Note: the PDK is modified. The flow below ran on IHP SG13G2 with a modified .lib file, in which the cells' delays, pin capacitances and power were randomly rescaled. The results are therefore not those of the original IHP SG13G2. The other PDK files (.lef, .gds, wire RC) are unchanged.

===== config.mk =====
export PLATFORM = ihp-sg13g2
export DESIGN_NAME = join_result_arbiter
export DESIGN_NICKNAME = d
export VERILOG_FILES = /design/src/rtl/join_result_arbiter.sv
export SDC_FILE = /design/constraint.sdc
export NUM_CORES = 1
export LEC_CHECK = 0
export BUFFER_PORTS_ARGS = -buffer_cell sg13g2_buf_2
export CAP_MARGIN = 5
export CORE_MARGIN = 30
export CORE_UTILIZATION = 40
export CTS_CLUSTER_DIAMETER = 30
export CTS_CLUSTER_SIZE = 4
export DETAILED_ROUTE_END_ITERATION = 16
export GPL_ROUTABILITY_DRIVEN = 0
export HOLD_SLACK_MARGIN = 0.12
export LIB_FILES = /design/modified/sg13g2_stdcell_typ_1p20V_25C.lib
export PLACE_DENSITY_LB_ADDON = 0.15
export SLEW_MARGIN = 20
export SYNTH_ARGS = -nofsm -noshare
export SYNTH_HDL_FRONTEND = slang
export SYNTH_SLANG_ARGS = --single-unit
export TNS_END_PERCENT = 50

===== constraint.sdc =====
create_clock -name aclk -period 5 [get_ports aclk]
set_input_delay 0.5 -clock aclk [delete_from_list [all_inputs] [get_ports aclk]]
set_output_delay 0.5 -clock aclk [all_outputs]
set_load 0.1 [all_outputs]

===== src/rtl/join_result_arbiter.sv =====
// Merges per-stage join results onto one valid/ready stream via round-robin slots, and
// generates the chain-wide window flow enable that stalls the chain before a result is lost.
`ifndef PARA_RESULT_PAIR_WIDTH
`define PARA_RESULT_PAIR_WIDTH 17
`endif

module join_result_arbiter #(
    parameter int unsigned NUM_CORES         = 8,
    parameter int unsigned RESULT_PAIR_WIDTH = `PARA_RESULT_PAIR_WIDTH,
    parameter int unsigned ID_WIDTH          = $clog2(NUM_CORES)
) (
    input  logic                                   aclk,
    input  logic                                   ap_rst_n,
    input  logic [NUM_CORES*RESULT_PAIR_WIDTH-1:0] result_pair_in,
    input  logic                                   flow_request,
    output logic                                   window_tuple_flow_enable,
    output logic                                   result_valid,
    input  logic                                   result_ready,
    output logic [RESULT_PAIR_WIDTH-2:0]           result_data,
    output logic [ID_WIDTH-1:0]                    result_core_id,
    output logic                                   slots_empty,
    output logic [31:0]                            result_count,
    output logic [31:0]                            stall_count
);
    localparam int NC = int'(NUM_CORES);
    localparam int RW = int'(RESULT_PAIR_WIDTH);
    localparam int PW = RW - 1;

    logic [NC-1:0] in_valid;
    logic [PW-1:0] in_payload [NC];

    logic [NC-1:0]       slot_full_q, slot_full_d;
    logic [PW-1:0]       slot_data_q [NC];
    logic [PW-1:0]       slot_data_d [NC];
    logic [ID_WIDTH-1:0] rr_ptr_q, rr_ptr_d;
    logic                result_valid_q, result_valid_d;
    logic [PW-1:0]       result_data_q, result_data_d;
    logic [ID_WIDTH-1:0] result_id_q, result_id_d;
    logic [31:0]         result_count_q, result_count_d;
    logic [31:0]         stall_count_q, stall_count_d;

    logic                blocked;
    logic                flow_en;
    logic                any_full;
    logic [ID_WIDTH-1:0] grant_idx;
    logic                out_free;

    always_comb begin
        for (int i = 0; i < NC; i++) begin
            in_valid[i]   = result_pair_in[i*RW + PW];
            in_payload[i] = result_pair_in[i*RW +: PW];
        end
    end

    // Only a new result landing on an already-full slot can lose data.
    assign blocked  = |(in_valid & slot_full_q);
    assign flow_en  = flow_request & ~blocked;
    assign any_full = |slot_full_q;
    assign out_free = ~result_valid_q | result_ready;

    // Pick the full slot with the smallest circular distance from rr_ptr.
    always_comb begin
        int off;
        int best_off;
        off       = 0;
        best_off  = NC;
        grant_idx = '0;
        for (int j = 0; j < NC; j++) begin
            off = j - int'(rr_ptr_q);
            if (off < 0) off += NC;
            if (slot_full_q[j] && (off < best_off)) begin
                best_off  = off;
                grant_idx = ID_WIDTH'(j);
            end
        end
    end

    always_comb begin
        slot_full_d    = slot_full_q;
        slot_data_d    = slot_data_q;
        rr_ptr_d       = rr_ptr_q;
        result_valid_d = result_valid_q;
        result_data_d  = result_data_q;
        result_id_d    = result_id_q;
        result_count_d = result_count_q;
        stall_count_d  = stall_count_q;

        if (out_free) begin
            result_valid_d = any_full;
            if (any_full) begin
                result_data_d          = slot_data_q[grant_idx];
                result_id_d            = grant_idx;
                slot_full_d[grant_idx] = 1'b0;
                rr_ptr_d = (grant_idx == ID_WIDTH'(NC - 1)) ? '0 : grant_idx + ID_WIDTH'(1);
            end
        end

        // Gating guarantees a capturing slot is never the one being drained.
        for (int j = 0; j < NC; j++) begin
            if (flow_en && in_valid[j]) begin
                slot_full_d[j] = 1'b1;
                slot_data_d[j] = in_payload[j];
            end
        end

        if (result_valid_q && result_ready) result_count_d = result_count_q + 32'd1;
        if (flow_request && blocked)        stall_count_d  = stall_count_q + 32'd1;
    end

    always_ff @(posedge aclk or negedge ap_rst_n) begin
        if (!ap_rst_n) begin
            slot_full_q    <= '0;
            for (int j = 0; j < NC; j++) slot_data_q[j] <= '0;
            rr_ptr_q       <= '0;
            result_valid_q <= 1'b0;
            result_data_q  <= '0;
            result_id_q    <= '0;
            result_count_q <= '0;
            stall_count_q  <= '0;
        end else begin
            slot_full_q    <= slot_full_d;
            slot_data_q    <= slot_data_d;
            rr_ptr_q       <= rr_ptr_d;
            result_valid_q <= result_valid_d;
            result_data_q  <= result_data_d;
            result_id_q    <= result_id_d;
            result_count_q <= result_count_d;
            stall_count_q  <= stall_count_d;
        end
    end

    assign window_tuple_flow_enable = flow_en;
    assign result_valid             = result_valid_q;
    assign result_data              = result_data_q;
    assign result_core_id           = result_id_q;
    assign slots_empty              = ~any_full & ~result_valid_q;
    assign result_count             = result_count_q;
    assign stall_count              = stall_count_q;

endmodule


===== ihp-sg13g2_excerpts/config.mk =====
# From ihp-sg13g2/config.mk (excerpt)
# A value set with ?= is a default, which the design's own settings replace.
export DONT_USE_CELLS += \
sg13g2_lgcp_1 \
sg13g2_sighold \
sg13g2_slgcp_1 \
sg13g2_dfrbp_2
export MIN_ROUTING_LAYER    ?= Metal2
export MAX_ROUTING_LAYER    ?= Metal5

===== ihp-sg13g2_excerpts/tech.lef =====
# From ihp-sg13g2/lef/sg13g2_tech.lef (excerpt)
LAYER Metal1
  TYPE ROUTING ;
  DIRECTION HORIZONTAL ;
  PITCH 0.42 ;
  WIDTH 0.16 ;
END Metal1
LAYER Metal2
  TYPE ROUTING ;
  DIRECTION VERTICAL ;
  PITCH 0.48 ;
  WIDTH 0.20 ;
END Metal2
LAYER Metal3
  TYPE ROUTING ;
  DIRECTION HORIZONTAL ;
  PITCH 0.42 ;
  WIDTH 0.20 ;
END Metal3
LAYER Metal4
  TYPE ROUTING ;
  DIRECTION VERTICAL ;
  PITCH 0.48 ;
  WIDTH 0.20 ;
END Metal4
LAYER Metal5
  TYPE ROUTING ;
  DIRECTION HORIZONTAL ;
  PITCH 0.42 ;
  WIDTH 0.20 ;
END Metal5
# From ihp-sg13g2/lef/sg13g2_stdcell.lef (excerpt)
SITE CoreSite
  CLASS CORE ;
  SIZE 0.48 BY 3.78 ;
END CoreSite

===== ihp-sg13g2_excerpts/setRC.tcl =====
# From ihp-sg13g2/setRC.tcl (excerpt)
# kohm/um and pF/um, for estimates until the routed wires are extracted.
set_layer_rc -layer Metal2 -resistance 2.53519E-03 -capacitance 1.69121E-04
set_layer_rc -layer Metal3 -resistance 1.54329E-03 -capacitance 1.82832E-04
set_layer_rc -layer Metal4 -resistance 6.31424E-04 -capacitance 1.66454E-04
set_layer_rc -layer Metal5 -resistance 6.84051E-04 -capacitance 8.57431E-05
set_wire_rc -signal -resistance 2.07259E-03 -capacitance 1.73072E-04
set_wire_rc -clock -resistance 2.48603E-03 -capacitance 1.44812E-04

===== ihp-sg13g2_excerpts/modified/cells.lib =====
/* modified .lib: these are not the original PDK's values */
/* Excerpt of the modified library that the flow read. Cells: for some kinds of gate, the type with
   the most instances after synthesis (run 1). It also covers part of the worst setup path after
   layout (run 1). Delay tables are given for some arcs of that path, cut to the rows and columns
   near its slews and loads. Where several tables fit an arc's edges, the slowest sets its delay;
   tables that set no delay on this path are left out. Further tables are examples, with their first
   few index points only. Everything else is left out. */
/* /design/modified/sg13g2_stdcell_typ_1p20V_25C.lib (modified) */
library (sg13g2_stdcell_typ_1p20V_25C) {
  delay_model : table_lookup;
  capacitive_load_unit (1,pf);
  leakage_power_unit : "1pW";
  time_unit : "1ns";
  voltage_unit : "1V";
  nom_voltage : 1.2;
  power_lut_template (POWER_7x7ds1) {
    variable_1 : input_transition_time;
    variable_2 : total_output_net_capacitance;
  }
  lu_table_template (TIMING_DELAY_7x7ds1) {
    variable_1 : input_net_transition;
    variable_2 : total_output_net_capacitance;
  }
  power_lut_template (passive_POWER_7x1ds1) {
    variable_1 : input_transition_time;
  }
  cell (sg13g2_a21oi_1) {
    area : 9.072;
    pin (Y) {
      direction : "output";
      function : "!((A1*A2)+B1)";
      max_capacitance : 0.3;
      timing () {
        related_pin : "A2";
        timing_sense : negative_unate;
        timing_type : combinational;
        cell_rise (TIMING_DELAY_7x7ds1) {
          index_1 ("0.0186, 0.0966");
          index_2 ("0.001, 0.0234, 0.039");
          values ( \
            "0.0510993, 0.173399, 0.257422", \
            "0.0773058, 0.204262, 0.288416" \
          );
        }
      }
    }
    pin (A1) {
      direction : "input";
      capacitance : 0.00415921;
      rise_capacitance : 0.00412057;
      fall_capacitance : 0.00419785;
    }
    pin (A2) {
      direction : "input";
      capacitance : 0.0042083;
      rise_capacitance : 0.00427223;
      fall_capacitance : 0.00414436;
    }
    pin (B1) {
      direction : "input";
      capacitance : 0.00397204;
      rise_capacitance : 0.00406934;
      fall_capacitance : 0.00387475;
    }
  }
  cell (sg13g2_a22oi_1) {
    area : 10.8486;
    cell_leakage_power : 58.3233;
    pin (Y) {
      direction : "output";
      function : "!((A1*A2)+(B1*B2))";
      max_capacitance : 0.3;
    }
    pin (A1) {
      direction : "input";
      capacitance : 0.00428298;
      rise_capacitance : 0.00425119;
      fall_capacitance : 0.00431478;
    }
    pin (A2) {
      direction : "input";
      capacitance : 0.00427205;
      rise_capacitance : 0.00434294;
      fall_capacitance : 0.00420118;
    }
    pin (B1) {
      direction : "input";
      capacitance : 0.00419226;
      rise_capacitance : 0.00438157;
      fall_capacitance : 0.00400297;
    }
    pin (B2) {
      direction : "input";
      capacitance : 0.00416124;
      rise_capacitance : 0.00424873;
      fall_capacitance : 0.00407376;
    }
  }
  cell (sg13g2_and3_1) {
    area : 12.7008;
    cell_leakage_power : 115.863;
    pin (X) {
      direction : "output";
      function : "(A*B*C)";
      max_capacitance : 0.3;
      timing () {
        related_pin : "A";
        timing_sense : positive_unate;
        timing_type : combinational;
        cell_rise (TIMING_DELAY_7x7ds1) {
          index_1 ("0.0186, 0.0966");
          index_2 ("0.001, 0.0234");
          values ( \
            "0.10788, 0.19861", \
            "0.14604, 0.237382" \
          );
        }
      }
    }
    pin (A) {
      direction : "input";
      capacitance : 0.00347394;
      rise_capacitance : 0.00346418;
      fall_capacitance : 0.00348368;
    }
    pin (B) {
      direction : "input";
      capacitance : 0.00344474;
      rise_capacitance : 0.00350245;
      fall_capacitance : 0.00338704;
    }
    pin (C) {
      direction : "input";
      capacitance : 0.0034558;
      rise_capacitance : 0.00352996;
      fall_capacitance : 0.00338164;
    }
  }
  cell (sg13g2_buf_1) {
    area : 7.2576;
    cell_leakage_power : 73.9124;
    pin (X) {
      direction : "output";
      function : "A";
      max_capacitance : 0.3;
      timing () {
        related_pin : "A";
        timing_sense : positive_unate;
        timing_type : combinational;
        cell_fall (TIMING_DELAY_7x7ds1) {
          index_1 ("0.174, 0.3294, 0.6408, 1.263");
          index_2 ("0.0648, 0.108, 0.18");
          values ( \
            "0.327827, 0.450644, 0.655212", \
            "0.367628, 0.490486, 0.695334", \
            "0.422131, 0.544561, 0.748884", \
            "0.495456, 0.617732, 0.821391" \
          );
        }
      }
    }
    pin (A) {
      direction : "input";
      capacitance : 0.00294241;
      rise_capacitance : 0.00298055;
      fall_capacitance : 0.00290427;
    }
  }
  cell (sg13g2_dfrbpq_1) {
    area : 48.9888;
    cell_leakage_power : 260.363;
    pin (Q) {
      direction : "output";
      function : "IQ";
      max_capacitance : 0.3;
      timing () {
        related_pin : "CLK";
        timing_sense : non_unate;
        timing_type : rising_edge;
        cell_rise (TIMING_DELAY_7x7ds1) {
          index_1 ("0.0186, 0.0966");
          index_2 ("0.0234, 0.039");
          values ( \
            "0.325687, 0.389362", \
            "0.381762, 0.445607" \
          );
        }
      }
    }
    pin (CLK) {
      direction : "input";
      capacitance : 0.00407143;
      rise_capacitance : 0.00436494;
      fall_capacitance : 0.00372899;
      internal_power () {
        rise_power (passive_POWER_7x1ds1) {
          index_1 ("0.0186, 0.0966");
          values ( \
            "0.0130352, 0.0125794" \
          );
        }
      }
    }
    pin (D) {
      direction : "input";
      capacitance : 0.00208684;
      rise_capacitance : 0.00207201;
      fall_capacitance : 0.00210169;
    }
    pin (RESET_B) {
      direction : "input";
      capacitance : 0.00747739;
      rise_capacitance : 0.00749199;
      fall_capacitance : 0.00746522;
    }
    ff (IQ,IQN) {
      clear : "RESET_B'";
      clocked_on : "CLK";
      next_state : "D";
    }
  }
  cell (sg13g2_inv_1) {
    area : 5.4432;
    cell_leakage_power : 40.322;
    pin (Y) {
      direction : "output";
      function : "!(A)";
      max_capacitance : 0.3;
      timing () {
        related_pin : "A";
        timing_sense : negative_unate;
        timing_type : combinational;
        cell_rise (TIMING_DELAY_7x7ds1) {
          index_1 ("0.0186, 0.0966, 0.174");
          index_2 ("0.001, 0.0234, 0.039");
          values ( \
            "0.0222099, 0.0916887, 0.138388", \
            "0.0430201, 0.137569, 0.186129", \
            "0.053416, 0.173912, 0.228136" \
          );
        }
      }
    }
    pin (A) {
      direction : "input";
      capacitance : 0.00384238;
      rise_capacitance : 0.00391173;
      fall_capacitance : 0.00377305;
    }
  }
  cell (sg13g2_mux2_1) {
    area : 18.144;
    cell_leakage_power : 197.071;
    pin (X) {
      direction : "output";
      function : "(!S*A0)+(S*A1)";
      max_capacitance : 0.3;
      timing () {
        related_pin : "S";
        timing_sense : positive_unate;
        timing_type : combinational;
        when : "(!A0 * A1)";
        cell_fall (TIMING_DELAY_7x7ds1) {
          index_1 ("0.174, 0.3294, 0.6408");
          index_2 ("0.001, 0.0234, 0.039");
          values ( \
            "0.178364, 0.253228, 0.293921", \
            "0.215807, 0.294424, 0.335352", \
            "0.268945, 0.35481, 0.396957" \
          );
        }
      }
      internal_power () {
        related_pin : "S";
        rise_power (POWER_7x7ds1) {
          index_1 ("0.0186, 0.0966");
          index_2 ("0.001, 0.0234, 0.039");
          values ( \
            "0.0114367, 0.0119163, 0.0119509", \
            "0.0113216, 0.0117769, 0.0118505" \
          );
        }
      }
    }
    pin (A0) {
      direction : "input";
      capacitance : 0.00422644;
      rise_capacitance : 0.00429098;
      fall_capacitance : 0.00416188;
    }
    pin (A1) {
      direction : "input";
      capacitance : 0.00438461;
      rise_capacitance : 0.00444889;
      fall_capacitance : 0.00432033;
    }
    pin (S) {
      direction : "input";
      capacitance : 0.00767647;
      rise_capacitance : 0.00774682;
      fall_capacitance : 0.00760613;
    }
  }
  cell (sg13g2_nand2_1) {
    area : 7.2576;
    cell_leakage_power : 44.6851;
    pin (Y) {
      direction : "output";
      function : "!(A*B)";
      max_capacitance : 0.3;
    }
    pin (A) {
      direction : "input";
      capacitance : 0.00357855;
      rise_capacitance : 0.00363027;
      fall_capacitance : 0.00352683;
    }
    pin (B) {
      direction : "input";
      capacitance : 0.00369287;
      rise_capacitance : 0.00383908;
      fall_capacitance : 0.00354665;
    }
  }
  cell (sg13g2_nand2b_1) {
    area : 9.072;
    pin (Y) {
      direction : "output";
      function : "!(!A_N*B)";
      max_capacitance : 0.3;
      timing () {
        related_pin : "B";
        timing_sense : negative_unate;
        timing_type : combinational;
        cell_fall (TIMING_DELAY_7x7ds1) {
          index_1 ("0.0966, 0.174");
          index_2 ("0.001, 0.0234");
          values ( \
            "0.0697328, 0.191481", \
            "0.0859855, 0.226667" \
          );
        }
      }
    }
    pin (A_N) {
      direction : "input";
      capacitance : 0.0027803;
      rise_capacitance : 0.0028174;
      fall_capacitance : 0.0027432;
    }
    pin (B) {
      direction : "input";
      capacitance : 0.00375146;
      rise_capacitance : 0.0038982;
      fall_capacitance : 0.00360473;
    }
  }
  cell (sg13g2_nor2_1) {
    area : 7.2576;
    cell_leakage_power : 39.8033;
    pin (Y) {
      direction : "output";
      function : "!(A+B)";
      max_capacitance : 0.3;
      timing () {
        related_pin : "A";
        timing_sense : negative_unate;
        timing_type : combinational;
        cell_rise (TIMING_DELAY_7x7ds1) {
          index_1 ("0.0186, 0.0966");
          index_2 ("0.001, 0.0234, 0.039");
          values ( \
            "0.0583076, 0.240355, 0.365147", \
            "0.0911987, 0.283616, 0.408828" \
          );
        }
      }
    }
    pin (A) {
      direction : "input";
      capacitance : 0.00453061;
      rise_capacitance : 0.00448815;
      fall_capacitance : 0.00457308;
    }
    pin (B) {
      direction : "input";
      capacitance : 0.0043494;
      rise_capacitance : 0.00445923;
      fall_capacitance : 0.00423956;
    }
  }
  cell (sg13g2_o21ai_1) {
    area : 9.072;
    cell_leakage_power : 96.2464;
    pin (Y) {
      direction : "output";
      function : "!((A1+A2)*B1)";
      max_capacitance : 0.3;
      timing () {
        related_pin : "A1";
        timing_sense : negative_unate;
        timing_type : combinational;
        cell_rise (TIMING_DELAY_7x7ds1) {
          index_1 ("0.0186, 0.0966");
          index_2 ("0.0234, 0.039, 0.0648");
          values ( \
            "0.284006, 0.42035, 0.645183", \
            "0.325161, 0.461863, 0.687014" \
          );
        }
      }
      timing () {
        related_pin : "A2";
        timing_sense : negative_unate;
        timing_type : combinational;
        cell_fall (TIMING_DELAY_7x7ds1) {
          index_1 ("0.174, 0.3294");
          index_2 ("0.0234, 0.039");
          values ( \
            "0.251018, 0.337502", \
            "0.310145, 0.407043" \
          );
        }
      }
    }
    pin (A1) {
      direction : "input";
      capacitance : 0.00488875;
      rise_capacitance : 0.00502306;
      fall_capacitance : 0.00475443;
    }
    pin (A2) {
      direction : "input";
      capacitance : 0.00484387;
      rise_capacitance : 0.00511493;
      fall_capacitance : 0.00457281;
    }
    pin (B1) {
      direction : "input";
      capacitance : 0.00465396;
      rise_capacitance : 0.00478445;
      fall_capacitance : 0.00452348;
    }
  }
  cell (sg13g2_or2_1) {
    area : 9.072;
    cell_leakage_power : 54.0006;
    pin (X) {
      direction : "output";
      function : "(A+B)";
      max_capacitance : 0.3;
      timing () {
        related_pin : "A";
        timing_sense : positive_unate;
        timing_type : combinational;
        cell_rise (TIMING_DELAY_7x7ds1) {
          index_1 ("0.0186, 0.0966");
          index_2 ("0.001, 0.0234");
          values ( \
            "0.0484754, 0.105213", \
            "0.0804361, 0.137624" \
          );
        }
      }
    }
    pin (A) {
      direction : "input";
      capacitance : 0.00301187;
      rise_capacitance : 0.00300035;
      fall_capacitance : 0.00302339;
    }
    pin (B) {
      direction : "input";
      capacitance : 0.00280249;
      rise_capacitance : 0.00286573;
      fall_capacitance : 0.00273923;
    }
  }
  cell (sg13g2_xnor2_1) {
    area : 14.5152;
    cell_leakage_power : 105.174;
    pin (Y) {
      direction : "output";
      function : "!(A^B)";
      max_capacitance : 0.3;
      timing () {
        related_pin : "A";
        timing_sense : non_unate;
        timing_type : combinational;
        cell_rise (TIMING_DELAY_7x7ds1) {
          index_1 ("0.0186, 0.0966");
          index_2 ("0.001, 0.0234, 0.039");
          values ( \
            "0.0582038, 0.199464, 0.295691", \
            "0.0876734, 0.233884, 0.330501" \
          );
        }
      }
      internal_power () {
        related_pin : "B";
        rise_power (POWER_7x7ds1) {
          index_1 ("0.0186, 0.0966");
          index_2 ("0.001, 0.0234, 0.039");
          values ( \
            "0.0112956, 0.0112487, 0.0109924", \
            "0.0108168, 0.0110407, 0.0109863" \
          );
        }
      }
    }
    pin (A) {
      direction : "input";
      capacitance : 0.00764563;
      rise_capacitance : 0.00769077;
      fall_capacitance : 0.0076005;
    }
    pin (B) {
      direction : "input";
      capacitance : 0.0069201;
      rise_capacitance : 0.00694907;
      fall_capacitance : 0.00689113;
    }
  }
}

(results with the modified .lib)
# --- Yosys cells after proc, flatten, opt, wreduce, memory -nomap -nowiden ---
# Index checks and enable logic that the tools add are counted.
word_totals:
  regBits: 223
  in_bits: 140
  out_inout_bits: 86
classes:
  addsub: 19
  n_lt_le_gt_ge: 19
  eq_ne: 1
  n_mux: 38
  n_bitwise: 10
  reduce_logical: 46
op_table:
  columns: ["operator", "n"]
  rows:
  - ["$mux W32", 15]
  - ["$lt A32 B32 Y1", 7]
  - ["$add A32 B1 Y32 const B", 2]
  - ["$add A4 B5 Y6 const B", 8]
  - ["$bmux W16 S3", 1]
  - ["$lt A32 B5 Y1 const B", 1]
  - ["$lt A4 B1 Y1 const B", 8]
  - ["$mux W16", 2]
  - ["$reduce_bool A2 Y1", 16]
  - ["$mux W3", 7]
  - ["$logic_and A1 B1 Y1", 19]
  - ["$reduce_and A2 Y1", 9]
  - ["$and A8 B8 Y8", 2]
  - ["$mux W8", 2]
  - ["$reduce_or A8 Y1", 2]
  - ["$sub A3 B3 Y4 const A", 4]
  - ["$mux W1", 10]
  - ["$not A8 Y8", 1]
  - ["$sub A1 B3 Y4 const A", 2]
  - ["$sub A2 B3 Y4 const A", 2]
  - ["$ge A4 B4 Y1 const B", 1]
  - ["$lt A3 B4 Y1 const B", 1]
  - ["$not A3 Y4", 1]
  - ["$add A3 B1 Y3 const B", 1]
  - ["6 further kinds", 9]

# --- Depth between registers and ports, before layout ---
# Gate-level depths: netlist (run 1).
depth:
  depth_word: 36
  ltp_mapped: 16
  ltp_nobuf: 10

# --- Least setup slack after synthesis (run 1) ---
# Ideal clock, no wire load.
synth_timing:
  path_kind: "reg-to-reg"
  startpoint: "register result_valid_q, in the netlist result_valid"
  endpoint: "register result_count_q[31], in the netlist result_count[31]"
  setup_ps: 220
  t_arrival_ps: 3606
  required_time_ps: 4780
  slack_ps: 1174
  stages_incl_launch_ff: 11
  synth_period_minus_slack_ps: 3826
  path_cell_list: "dfrbpq_1 nand4_1 nor3_2 and4_2 nand4_1 nor4_2 and4_1 nand4_1 nor2_2 nand3_1 xnor2_1"
synth_via:
  elab_chain_cells: 1
synth_lines:
  columns: ["element", "line_no", "rtl"]
  rows:
  - ["start, declared", "36", "logic result_valid_q, result_valid_d;"]
  - ["start signal, assigned", "124", "result_valid_q <= result_valid_d;"]
  - ["$logic_and A1 B1 Y1", "106", "if (result_valid_q && result_ready) result_count_d = result_count_q + 32'd1;"]
  - ["end signal, assigned", "127", "result_count_q <= result_count_d;"]
  - ["end, declared", "39", "logic [31:0] result_count_q, result_count_d;"]
# Every way passes these cells.
# A chain may end at the register's enable or synchronous reset.

# --- Worst setup path after layout (run 1) ---
layout_timing:
  startpoint: "register rr_ptr_q[1]"
  endpoint: "register result_data_q[9], in the netlist result_data[9]"
layout_via:
  elab_chain_cells: 31
  word_cells_on_any_way: 66
  cone_classes: "add/sub (16); order compare (16); mux (25); bitwise (1); reduce/logical (8)"
layout_lines:
  columns: ["element", "line_no", "rtl"]
  rows:
  - ["start, declared", "35", "logic [ID_WIDTH-1:0] rr_ptr_q, rr_ptr_d;"]
  - ["start signal, assigned", "123", "rr_ptr_q <= rr_ptr_d;"]
  - ["$sub A1 B3 Y4", "69", "off = j - int'(rr_ptr_q);"]
  - ["$add A4 B5 Y6 or $lt A4 B1 Y1 (tied branches)", "70", "if (off < 0) off += NC;"]
  - ["$mux W32", "70", null]
  - ["$lt A32 B5 Y1", "71", "if (slot_full_q[j] && (off < best_off)) begin"]
  - ["$logic_and A1 B1 Y1", "71", null]
  - ["$mux W32", "71", null]
  - ["$lt A32 B32 Y1", "71", null]
  - ["$logic_and A1 B1 Y1", "71", null]
  - ["[... 14 more ...]", null, null]
  - ["$logic_and A1 B1 Y1", "71", null]
  - ["$mux W32", "71", null]
  - ["$lt A32 B32 Y1", "71", null]
  - ["$logic_and A1 B1 Y1", "71", null]
  - ["$mux W3 (*)", "71", null]
  - ["$not A3 Y4 (implied by the code) (*)", "91", "result_data_d = slot_data_q[grant_idx];"]
  - ["$bmux W16 S3 (*)", "91", null]
  - ["$mux W16 (implied by the code) (*) (2 in a row)", "91", null]
  - ["end signal, assigned", "125", "result_data_q <= result_data_d;"]
  - ["end, declared", "37", "logic [PW-1:0] result_data_q, result_data_d;"]
# Mark *: on every way between the ends. The rest lies on a longest branch, timed or not. The select of a mux whose other input is x is not followed.

# --- Use of the excerpt's cells after synthesis (run 1) ---
synth_cells_by_type:
  columns: ["cell_type", "n", "area_um2"]
  rows:
  - ["dfrbpq_1", 223, 10924.5]
  - ["mux2_1", 144, 2612.7]
  - ["nand2_1", 55, 399.2]
  - ["inv_1", 47, 255.8]
  - ["buf_1", 45, 326.6]
  - ["a22oi_1", 44, 477.3]
  - ["xnor2_1", 43, 624.2]
  - ["o21ai_1", 43, 390.1]
  - ["nor2_1", 37, 268.5]
  - ["a21oi_1", 32, 290.3]
  - ["nand2b_1", 19, 172.4]
  - ["and3_1", 18, 228.6]
  - ["or2_1", 15, 136.1]
  - ["types not in the excerpt (17)", 202, 2327.9]
  - ["all cells", 967, 19434.2]

# --- Worst setup path after layout (run 1), arc by arc ---
# Loads are pin plus wire capacitance. Wire resistance can move a delay away from a plain table lookup.
layout_launch:
  path_kind: "reg-to-reg"
  launch_clk_at_ns: 0.5830
layout_path_arcs:
  columns: ["cell_type", "pins", "edges", "wire_delay_in_ns", "input_transition_ns", "fanout", "load_cap_pF", "cell_delay_ns"]
  rows:
  - ["dfrbpq_1", "CLK to Q", "rise to rise", 0.0000, 0.0260, 5, 0.0280, 0.3498]
  - ["buf_1", "A to X", "rise to rise", 0.0003, 0.1754, 8, 0.0402, 0.2786]
  - ["buf_1", "A to X", "rise to rise", 0.0006, 0.2168, 6, 0.0309, 0.2564]
  - ["nand2b_1", "B to Y", "rise to fall", 0.0004, 0.1696, 2, 0.0095, 0.1383]
  - ["a21oi_1", "A2 to Y", "fall to rise", 0.0000, 0.0935, 3, 0.0215, 0.1921]
  - ["o21ai_1", "A2 to Y", "rise to fall", 0.0003, 0.2038, 5, 0.0248, 0.2701]
  - ["a21o_1", "A1 to X", "fall to fall", 0.0001, 0.2531, 3, 0.0166, 0.1898]
  - ["o21ai_1", "A1 to Y", "fall to rise", 0.0002, 0.0652, 7, 0.0374, 0.4307]
  - ["nand2_1", "A to Y", "rise to fall", 0.0004, 0.4947, 6, 0.0478, 0.4988]
  - ["buf_1", "A to X", "fall to fall", 0.0009, 0.4012, 8, 0.0861, 0.4387]
  - ["mux2_1", "S to X", "fall to fall", 0.0021, 0.3462, 1, 0.0138, 0.2637]
  - ["a21o_1", "A2 to X", "fall to fall", 0.0003, 0.0744, 1, 0.0106, 0.1402]
  - ["a21oi_1", "A2 to Y", "fall to rise", 0.0002, 0.0456, 1, 0.0107, 0.1138]
  - ["a22oi_1", "B2 to Y", "rise to fall", 0.0002, 0.1308, 1, 0.0035, 0.0741]
layout_capture:
  t_arrival_ns: 4.2239
  required_time_ns: 5.3969
  slack_ns: 1.1730

(results with the modified .lib)
==> results.toml, run 1 <==
[outcome]
status = "complete, but fails checks"
failed_checks = "max-fanout violations"

[timing]
period_needed_ns = 3.83
hold_viol_final = 0
finalCritPeriodShare = 0.765
slew_viol_final = 0
skew_ns = 0.0157
finalSetupTns_ns = 0
drv_fanout = 1
max_freq_ghz = 0.261
finalWorstSetupSlack_ns = 1.17
rsz0062_at_grt = "false"
slew_headroom = 0.721
tightest_slew_ns = 0.700
setup_viol_count_final = 0

[routing]
drt_iter0_markers = 533
vias = 8734
ant_nets = 0
wl_metal3_um = 22400
drc = 0
routed-wl-metal4_um = 1020
via_per_inst = 6.10
wl_metal2_um = 26200
first_pass_iters = 5
routedWlPerCell_um = 34.7
routed_wl_um = 49600

[logic_synthesis]
synth_ff_type = "dfrbpq_1"
syn_inst = 967
synth.cell_area_um2 = 19400
synth_area_leaders = "dfrbpq_1 (56%), mux2_1 (13%), xnor2_1 (3.2%)"
ys.warnings.count = 1
syn_area_per_cell_um2 = 20.1
yosys_register_bits = 223
yosysTopAreaCellShare = 0.562
synth_top_area_cell = "dfrbpq_1"
synth_nets = 1107
ys_seq_area_frac = 0.562
synth_cell_type_count = 30

[worst_hold_path]
hold_depth = 2
min_from = "result_pair_in[83]"
hold_class = "in -> reg"
holdPathEnd = "slot_data_q[63]"

[clock_tree]
clock-root-buffer = "buf_8"
clk_pin_slew_ns = 0.03
tritoncts = "done"
cts_num_sinks = 223
cts-buffers-inserted = 89
htreeDepth = 4
clockBufferDepth = 3
cts_resized = 0
worstSkewPairLatency_ns = 0.59

[power_and_ir_drop]
p_comb_frac = 0.283
pwr-share-clk = 0.333
sw_frac_of_total = 0.303
peakVddDrop_uv = 8890
p_leak_nw = 1060
cellInternalPower_mw = 7.85
p_switching_mw = 3.41
powerDensity_nw_per_um2 = 411
pwr-share-seq = 0.384

[floorplan]
start_util = 0.403
row_count = 58
chipWidth_um = 280
dieHeight_um = 280
pin_count = 226
die-area_um2 = 78600
coreArea_um2 = 48200
n_tap_cell = 0

[setup_path]
crit_fanout = 8
rrSetupSlack_ns = 1.17
r2r-start = "rr_ptr_q[1]"
path_common_cell = "buf_1"
cp_cell_sequence = "buf_1 > buf_1 > nand2b_1 > a21oi_1 > o21ai_1 > a21o_1 > o21ai_1 > nand2_1 > buf_1 > mux2_1 > a21o_1 > a21oi_1 > a22oi_1"
crit_cells = 13
start_kind = "register"
worstSetupPathType = "reg -> reg"
reg2reg_depth = 13
regToRegEndpoint = "result_data[9]"
slowest_stage = "nand2_1"
cp.arrival_ns = 4.22
max_stage_delay_ns = 0.50
cp-end-kind = "register"
path_buf_inv = 3
critical-path-top-delay-family = "compound AO/OA/AOI/OAI gates"
cp_data_required_time_ns = 5.40

[place]
place_ws_ns = 1.23
dpl_cell_area_um2 = 21700
hpwl_um = 38700
port_buffers = 225

[finish]
multi_input_area_um2 = 7770
regArea_um2 = 10900
fill_cells = 2451
nets = 1526
fin_area_um2 = 27400
drive_above_1_share = 0.239
antennaDiodeCount = 0
area_growth_pct = 40.9

[grt]
overflow = 0
grt_use_total = 0.0820
antenna_found_initial = 0
grt_max_degree = 17
first_global_vias = 9323
grt_first_pass_wirelength_um = 71700

[job]
drv_cap = 0
power groups by stage:
stage / logic (mW) / registers (mW) / clock network [mW]
floorplan: 2.03 / 4.65 / 0
global placement: 3.13 / 4.35 / 0
detailed placement: 3.13 / 4.35 / 0
CTS: 3.18 / 4.33 / 3.77
global route: 3.43 / 4.38 / 3.86
finish: 3.18 / 4.33 / 3.75
placed cells by master (no fill, tap or decap), drive strengths merged:
cell           n
a21o          25
a21oi         32
a221oi        22
a22oi         44
and2          14
and3          18
and4          11
buf          423
dfrbpq       223
dlygate4sd3   64
inv           86
mux2         144
nand2         55
nand2b        19
nand3         41
nand3b         6
nand4         19
nor2          38
nor2b         13
nor3           4
nor4           5
o21ai         43
or2           15
or3            2
xnor2         43
xor2          22
worst max-delay path by stage:
stage,from,to,slack [ns]
2_1_floorplan,result_valid,result_count[31],1.17
3_3_place_gp,result_ready,result_count[31],1.24
3_5_place_dp,result_ready,result_count[31],1.23
4_1_cts,rr_ptr_q[1],result_data[9],1.23
5_1_grt,rr_ptr_q[1],result_data[9],0.80
6_report,rr_ptr_q[1],result_data[9],1.17
cells by family after synthesis:
group,after synthesis,synth area share
AOI/OAI and AO/OA,166,0.0923
xor gates and xnor gates,65,0.0485
buffers and inverters,109,0.0379
DFF,223,0.562
muxes,144,0.134
and+or+nand+nor,260,0.125
cell type report:
cell class / instances / share of cell area
Sequential cell: 223 / 0.399
Multi-Input combinational cell: 635 / 0.284
Clock buffer: 97 / 0.160
Timing Repair Buffer: 390 / 0.139
Inverter: 47 / 0.00934
Clock inverter: 39 / 0.00868
cells in the mapped netlist, types with 6 or more instances:
library cell / n
a22oi_1: 44
nand3b_1: 6
nand3_1: 41
inv_1: 47
nor2_1: 37
o21ai_1: 43
or2_1: 15
xnor2_1: 43
nand2b_1: 19
mux2_1: 144
buf_2: 17
and3_1: 18
a21oi_1: 32
and2_1: 14
buf_1: 45
a221oi_1: 22
xor2_1: 22
nand2_1: 55
dfrbpq_1: 223
nor2b_1: 13
and4_1: 10
a21o_1: 25
nand4_1: 19
sequential cells by signal (all words and copies together) (netlist names):
name / cells
result_valid: 1
slot_full_q: 8
slot_data_q: 128
result_count: 32
result_data: 16
stall_count: 32
rr_ptr_q: 3
result_core_id: 3
routing by layer:
metal	part of all wire	GRT usage
Metal2	0.53	0.198
Metal5	0.00056	0
Metal3	0.45	0.135
Metal4	0.021	0.000995
stage by stage:
stage	power, mW	hold slack (ns)	util	instances
after floorplan	6.69	0.421	-	967
after global placement	7.49	0.404	0.451	1231
after detailed placement	7.48	0.405	0.451	1231
after CTS	11.3	0.120	0.564	1419
after global routing	11.7	0.121	0.568	1431
final	11.3	0.158	0.568	1431
repair_timing:
item,CTS,global route
setup buffers,0,0
hold buffers,52,12
hold endpoints to repair,52,12
worst register-to-register path: cells and delay by family, from the launching register on:
family | cells | stage delay, ns
AO/OA/AOI/OAI | 7 | 1.40
buffers and inverters | 3 | 0.98
AND/OR/NAND/NOR | 2 | 0.64
flip-flops | 1 | 0.35
multiplexers | 1 | 0.27
Power figures use the tool's default switching activity.
==> run 2, diff against run 1 <==
==> constraint.sdc (replaced) <==
create_clock -name aclk -period 3.6 [get_ports aclk]
set_input_delay 0.36 -clock aclk [delete_from_list [all_inputs] [get_ports aclk]]
set_output_delay 0.36 -clock aclk [all_outputs]
set_load 0.1 [all_outputs]
(results with the modified .lib)
==> results.toml, run 2 (same netlist as run 1, synthesis figures left out) <==
[clock_tree]
cts_num_sinks = 223
clock-root-buffer = "buf_8"
clk_pin_slew_ns = 0.03
cts_resized = 0
htreeDepth = 4
worstSkewPairLatency_ns = 0.59
tritoncts = "done"
clockBufferDepth = 3
cts-buffers-inserted = 94

[worst_hold_path]
hold_class = "in -> reg"

[grt]
grt_use_total = 0.0835
grt_first_pass_wirelength_um = 73600
first_global_vias = 9697
antenna_found_initial = 0
overflow = 0
grt_max_degree = 17

[floorplan]
dieHeight_um = 280
pin_count = 226
start_util = 0.403
n_tap_cell = 0
row_count = 58
die-area_um2 = 78600
chipWidth_um = 280
coreArea_um2 = 48200

[routing]
drt_iter0_markers = 417
via_per_inst = 5.91
ant_nets = 0
routedWlPerCell_um = 32.9
routed_wl_um = 50400
wl_metal2_um = 26300
wl_metal3_um = 22600
first_pass_iters = 4
vias = 9041
drc = 0
routed-wl-metal4_um = 1450

[timing]
slew_headroom = 0.773
slew_viol_final = 0
setup_viol_count_final = 0
finalCritPeriodShare = 0.933
max_freq_ghz = 0.298
skew_ns = 0.00840
finalSetupTns_ns = 0
period_needed_ns = 3.36
rsz0062_at_grt = "false"
tightest_slew_ns = 0.568
drv_fanout = 1
hold_viol_final = 0

[setup_path]
crit_start = "slot_full_q[1]"
start_kind = "register"
crit_cells = 12
slowest_stage = "dfrbpq_1"
endpoint = "result_data[13]"
cp_cell_sequence = "buf_1 > or2_1 > a21oi_1 > o21ai_1 > a21oi_1 > o21ai_1 > a21oi_1 > a21oi_1 > buf_4 > and3_1 > a221oi_1 > a22oi_1"
rrSetupSlack_ns = 0.24
r2r-start = "slot_full_q[1]"
regToRegEndpoint = "result_data[13]"
reg2reg_depth = 12
max_stage_delay_ns = 0.41
critical-path-top-delay-family = "compound AO/OA/AOI/OAI gates"
worstSetupPathType = "reg -> reg"
crit_fanout = 8
path_common_cell = "a21oi_1"
cp.arrival_ns = 3.75
path_buf_inv = 2
cp-end-kind = "register"
cp_data_required_time_ns = 3.99

[finish]
regArea_um2 = 10900
layout_commonest_cell = "buf_2"
fin_util = 0.599
area_growth_pct = 48.5
nets = 1623
largest_reg_flops = 128
drive_above_1_share = 0.253
antennaDiodeCount = 0
final_cell_mix = "buf_2 (248), dfrbpq_1 (220), mux2_1 (144)"
multi_input_area_um2 = 7770
regMostFlops = "slot_data_q"
fill_cells = 2344

[power_and_ir_drop]
cellInternalPower_mw = 11.1
sw_frac_of_total = 0.302
pwr-share-clk = 0.331
peakVddDrop_uv = 9200
powerDensity_nw_per_um2 = 549
p_comb_frac = 0.291
p_leak_nw = 1020
p_switching_mw = 4.78
pwr-share-seq = 0.378

[outcome]
failed_checks = "max-fanout violations"
status = "complete, but fails checks"

[job]
drv_cap = 0

[place]
hpwl_um = 38200
port_buffers = 225
run 2: cell types whose count changed in the layout (fill, tap and decap cells not counted):
cell	previous run	this run
buf_1	100	98
buf_2	226	248
buf_4	0	4
buf_8	1	5
dfrbpq_1	223	220
dfrbpq_2	0	3
dlygate4sd3_1	64	130
inv_1	72	66
inv_2	14	26
run 2: power groups by stage:
| stage | Sequential (mW) | Combinational [mW] | Clock, mW |
|---|---|---|---|
| 2_1_floorplan | 6.47 | 2.82 | 0 |
| 3_3_place_gp | 6.01 | 4.48 | 0 |
| 3_5_place_dp | 6.01 | 4.50 | 0 |
| 4_1_cts | 5.98 | 4.61 | 5.28 |
| 5_1_grt | 6.06 | 4.94 | 5.41 |
| 6_report | 5.98 | 4.61 | 5.25 |
run 2: worst register-to-register path: stages, from the launching register on:
cell and delay (ns):
dfrbpq_1 0.41, buf_1 0.32, or2_1 0.13, a21oi_1 0.12, o21ai_1 0.38, a21oi_1 0.17, o21ai_1 0.26, a21oi_1 0.23
a21oi_1 0.35, buf_4 0.30, and3_1 0.26, a221oi_1 0.12, a22oi_1 0.10
run 2: per-layer routing:
metal	GRT usage	share of wire
Metal2	0.205	0.52
Metal3	0.135	0.45
Metal4	0.00105	0.029
Metal5	0	0
run 2: through the flow:
stage	setup slack, ns	hold WS (ns)	instance area [um2]	power [mW]	cells
after floorplan	0.118	0.421	19400	9.29	967
after global placement	0.324	0.402	22100	10.5	1256
after detailed placement	0.313	0.405	22100	10.5	1256
after CTS	0.288	0.166	28900	15.9	1530
after global routing	0.0109	0.188	28900	16.4	1531
final	0.240	0.197	28900	15.8	1531
run 2: worst min-delay path by stage:
stage | start | to | cells past startpoint
4_1_cts | result_pair_in[118] | slot_full_q[6] | 3
2_1_floorplan | slot_data_q[15] | slot_data_q[15] | 1
6_report | result_pair_in[118] | slot_full_q[6] | 3
3_3_place_gp | stall_count[31] | stall_count[31] | 1
3_5_place_dp | result_count[1] | result_count[1] | 1
5_1_grt | result_pair_in[118] | slot_full_q[6] | 3
run 2: cell type report:
cell class | instances | area share
sequential | 223 | 0.379
timing repair buffer | 482 | 0.181
clock inverter | 45 | 0.0101
multi-input combinational | 635 | 0.269
clock buffer | 99 | 0.152
inverter | 47 | 0.00886
run 2: timing repair:
action                                 4_1_cts  5_1_grt
hold buffers                               130        0
setup endpoints to repair                    0        2
endpoints found under the hold margin      134        0
setup buffers                                0        1
==> run 3, diff against run 2 <==
--- a/config.mk
+++ b/config.mk
@@ -9,13 +9,13 @@
 export CAP_MARGIN = 5
 export CORE_MARGIN = 30
 export CORE_UTILIZATION = 40
+export CTS_BUF_LIST = sg13g2_buf_8
 export CTS_CLUSTER_DIAMETER = 30
 export CTS_CLUSTER_SIZE = 4
 export DETAILED_ROUTE_END_ITERATION = 16
 export GPL_ROUTABILITY_DRIVEN = 0
 export HOLD_SLACK_MARGIN = 0.12
 export LIB_FILES = /design/modified/sg13g2_stdcell_typ_1p20V_25C.lib
-export PLACE_DENSITY_LB_ADDON = 0.15
 export SLEW_MARGIN = 20
 export SYNTH_ARGS = -nofsm -noshare
 export SYNTH_HDL_FRONTEND = slang
(results with the modified .lib)
==> results.toml, run 3 (same netlist as run 1, synthesis figures left out) <==
[timing]
drv_fanout = 1
period_needed_ns = 3.33
tightest_slew_ns = 0.530
rsz0062_at_grt = "false"
hold_viol_final = 0
slew_headroom = 0.789
finalWorstSetupSlack_ns = 0.272
max_freq_ghz = 0.300
setup_viol_count_final = 0
skew_ns = 0.0163
slew_viol_final = 0
finalSetupTns_ns = 0
finalCritPeriodShare = 0.924

[clock_tree]
cts_resized = 0
cts-buffers-inserted = 81
cts_num_sinks = 223
htreeDepth = 4
worstSkewPairLatency_ns = 0.48
clock-root-buffer = "buf_8"
clk_pin_slew_ns = 0.04
clockBufferDepth = 3
cts_hold_buf = 73
postCtsSetupBuffers = 0
tritoncts = "done"

[routing]
routed_wl_um = 50000
vias = 9022
drc = 0
via_per_inst = 6.18
drt_iter0_markers = 483
first_pass_iters = 4
routedWlPerCell_um = 34.2
ant_nets = 0

[floorplan]
chipWidth_um = 280
pin_count = 226
row_count = 58
start_util = 0.403
die-area_um2 = 78600
dieHeight_um = 280
coreArea_um2 = 48200
n_tap_cell = 0

[finish]
nets = 1574
final_cell_mix = "buf_2 (244), dfrbpq_1 (220), mux2_1 (144)"
drive_above_1_share = 0.234
regMostFlops = "slot_data_q"
largest_reg_flops = 128
area_growth_pct = 31.7
fill_cells = 2582
fin_area_um2 = 25600
layout_commonest_cell = "buf_2"
antennaDiodeCount = 0

[grt]
grt_max_degree = 17
overflow = 0
gr-max-usage-layer = "Metal2"
use_metal4 = 0.00309
antenna_found_initial = 0
grt_use_total = 0.0804
grt_first_pass_wirelength_um = 71000
grt.metal3_usage = 0.137
grt.metal2_usage = 0.187
first_global_vias = 9493

[setup_path]
cp-end-kind = "register"
cp_data_required_time_ns = 3.88
start_kind = "register"
cp.arrival_ns = 3.60
crit_fanout = 8
worstSetupPathType = "reg -> reg"

[power_and_ir_drop]
sw_frac_of_total = 0.322
p_switching_mw = 4.23
pwr-share-clk = 0.199
p_comb_frac = 0.342
powerDensity_nw_per_um2 = 513
cellInternalPower_mw = 8.90
p_leak_nw = 1100
pwr-share-seq = 0.459
peakVddDrop_uv = 10000

[place]
hpwl_um = 38200
place_ws_ns = 0.231
dpl_cell_area_um2 = 22000
port_buffers = 225

[outcome]
failed_checks = "max-fanout violations"
status = "complete, but fails checks"

[worst_hold_path]
hold_class = "in -> reg"

[job]
drv_cap = 0
## run 3: worst paths after layout
| check | from | to | slack (ns) | cells past startpoint |
|---|---|---|---|---|
| min in group asynchronous | ap_rst_n | stall_count[21] | 0.49 | 2 |
| min | result_pair_in[53] | slot_data_q[66] | 0.15 | 2 |
| max | slot_full_q[2] | result_data[10] | 0.27 | 13 |
| max in group asynchronous | ap_rst_n | result_count[21] | 2.11 | 4 |
| max reg2reg | slot_full_q[2] | result_data[10] | 0.27 | 13 |
| min reg2reg | stall_count[31] | stall_count[31] | 0.42 | 1 |
## run 3: metrics by stage
stage / hold slack, ns / power [mW] / instances / utilization
global placement: 0.400 / 10.4 / 1256 / 0.456
CTS: 0.120 / 13.1 / 1438 / 0.524
global route: 0.120 / 13.6 / 1460 / 0.531
floorplan: 0.421 / 9.29 / 967 / -
finish: 0.146 / 13.1 / 1460 / 0.531
detailed placement: 0.406 / 10.4 / 1256 / 0.456
## run 3: metal layers
layer   vias to the layer above  wire length, um
Metal1                     4569                -
Metal2                     4239            25200
Metal3                      214            23200
Metal4                        0             1610
Metal5                        -                0
## run 3: power groups by stage
stage | Sequential, mW | Clock (mW) | Combinational, mW
finish | 6.03 | 2.61 | 4.50
global route | 6.10 | 2.73 | 4.80
CTS | 6.03 | 2.61 | 4.45
detailed placement | 6.06 | 0 | 4.38
global placement | 6.06 | 0 | 4.36
floorplan | 6.47 | 0 | 2.82
## run 3: cell type report
class                      count  area (um2)  share of cell area
clock inverter                28         165             0.00645
clock buffer                  81        1910              0.0746
timing repair buffer         446        4560               0.178
multi-input combinational    635        7770               0.304
inverter                      47         256              0.0100
sequential                   223       10900               0.427
## run 3: critical path, stage by stage (launching register included)
cell	delay [ns]
dfrbpq_1	0.40
buf_1	0.31
a21oi_1	0.14
o21ai_1	0.39
a21oi_1	0.18
o21ai_1	0.28
a21o_1	0.29
buf_1	0.29
buf_1	0.30
buf_1	0.20
nor2_1	0.08
or2_1	0.10
a21o_1	0.10
a22oi_1	0.08
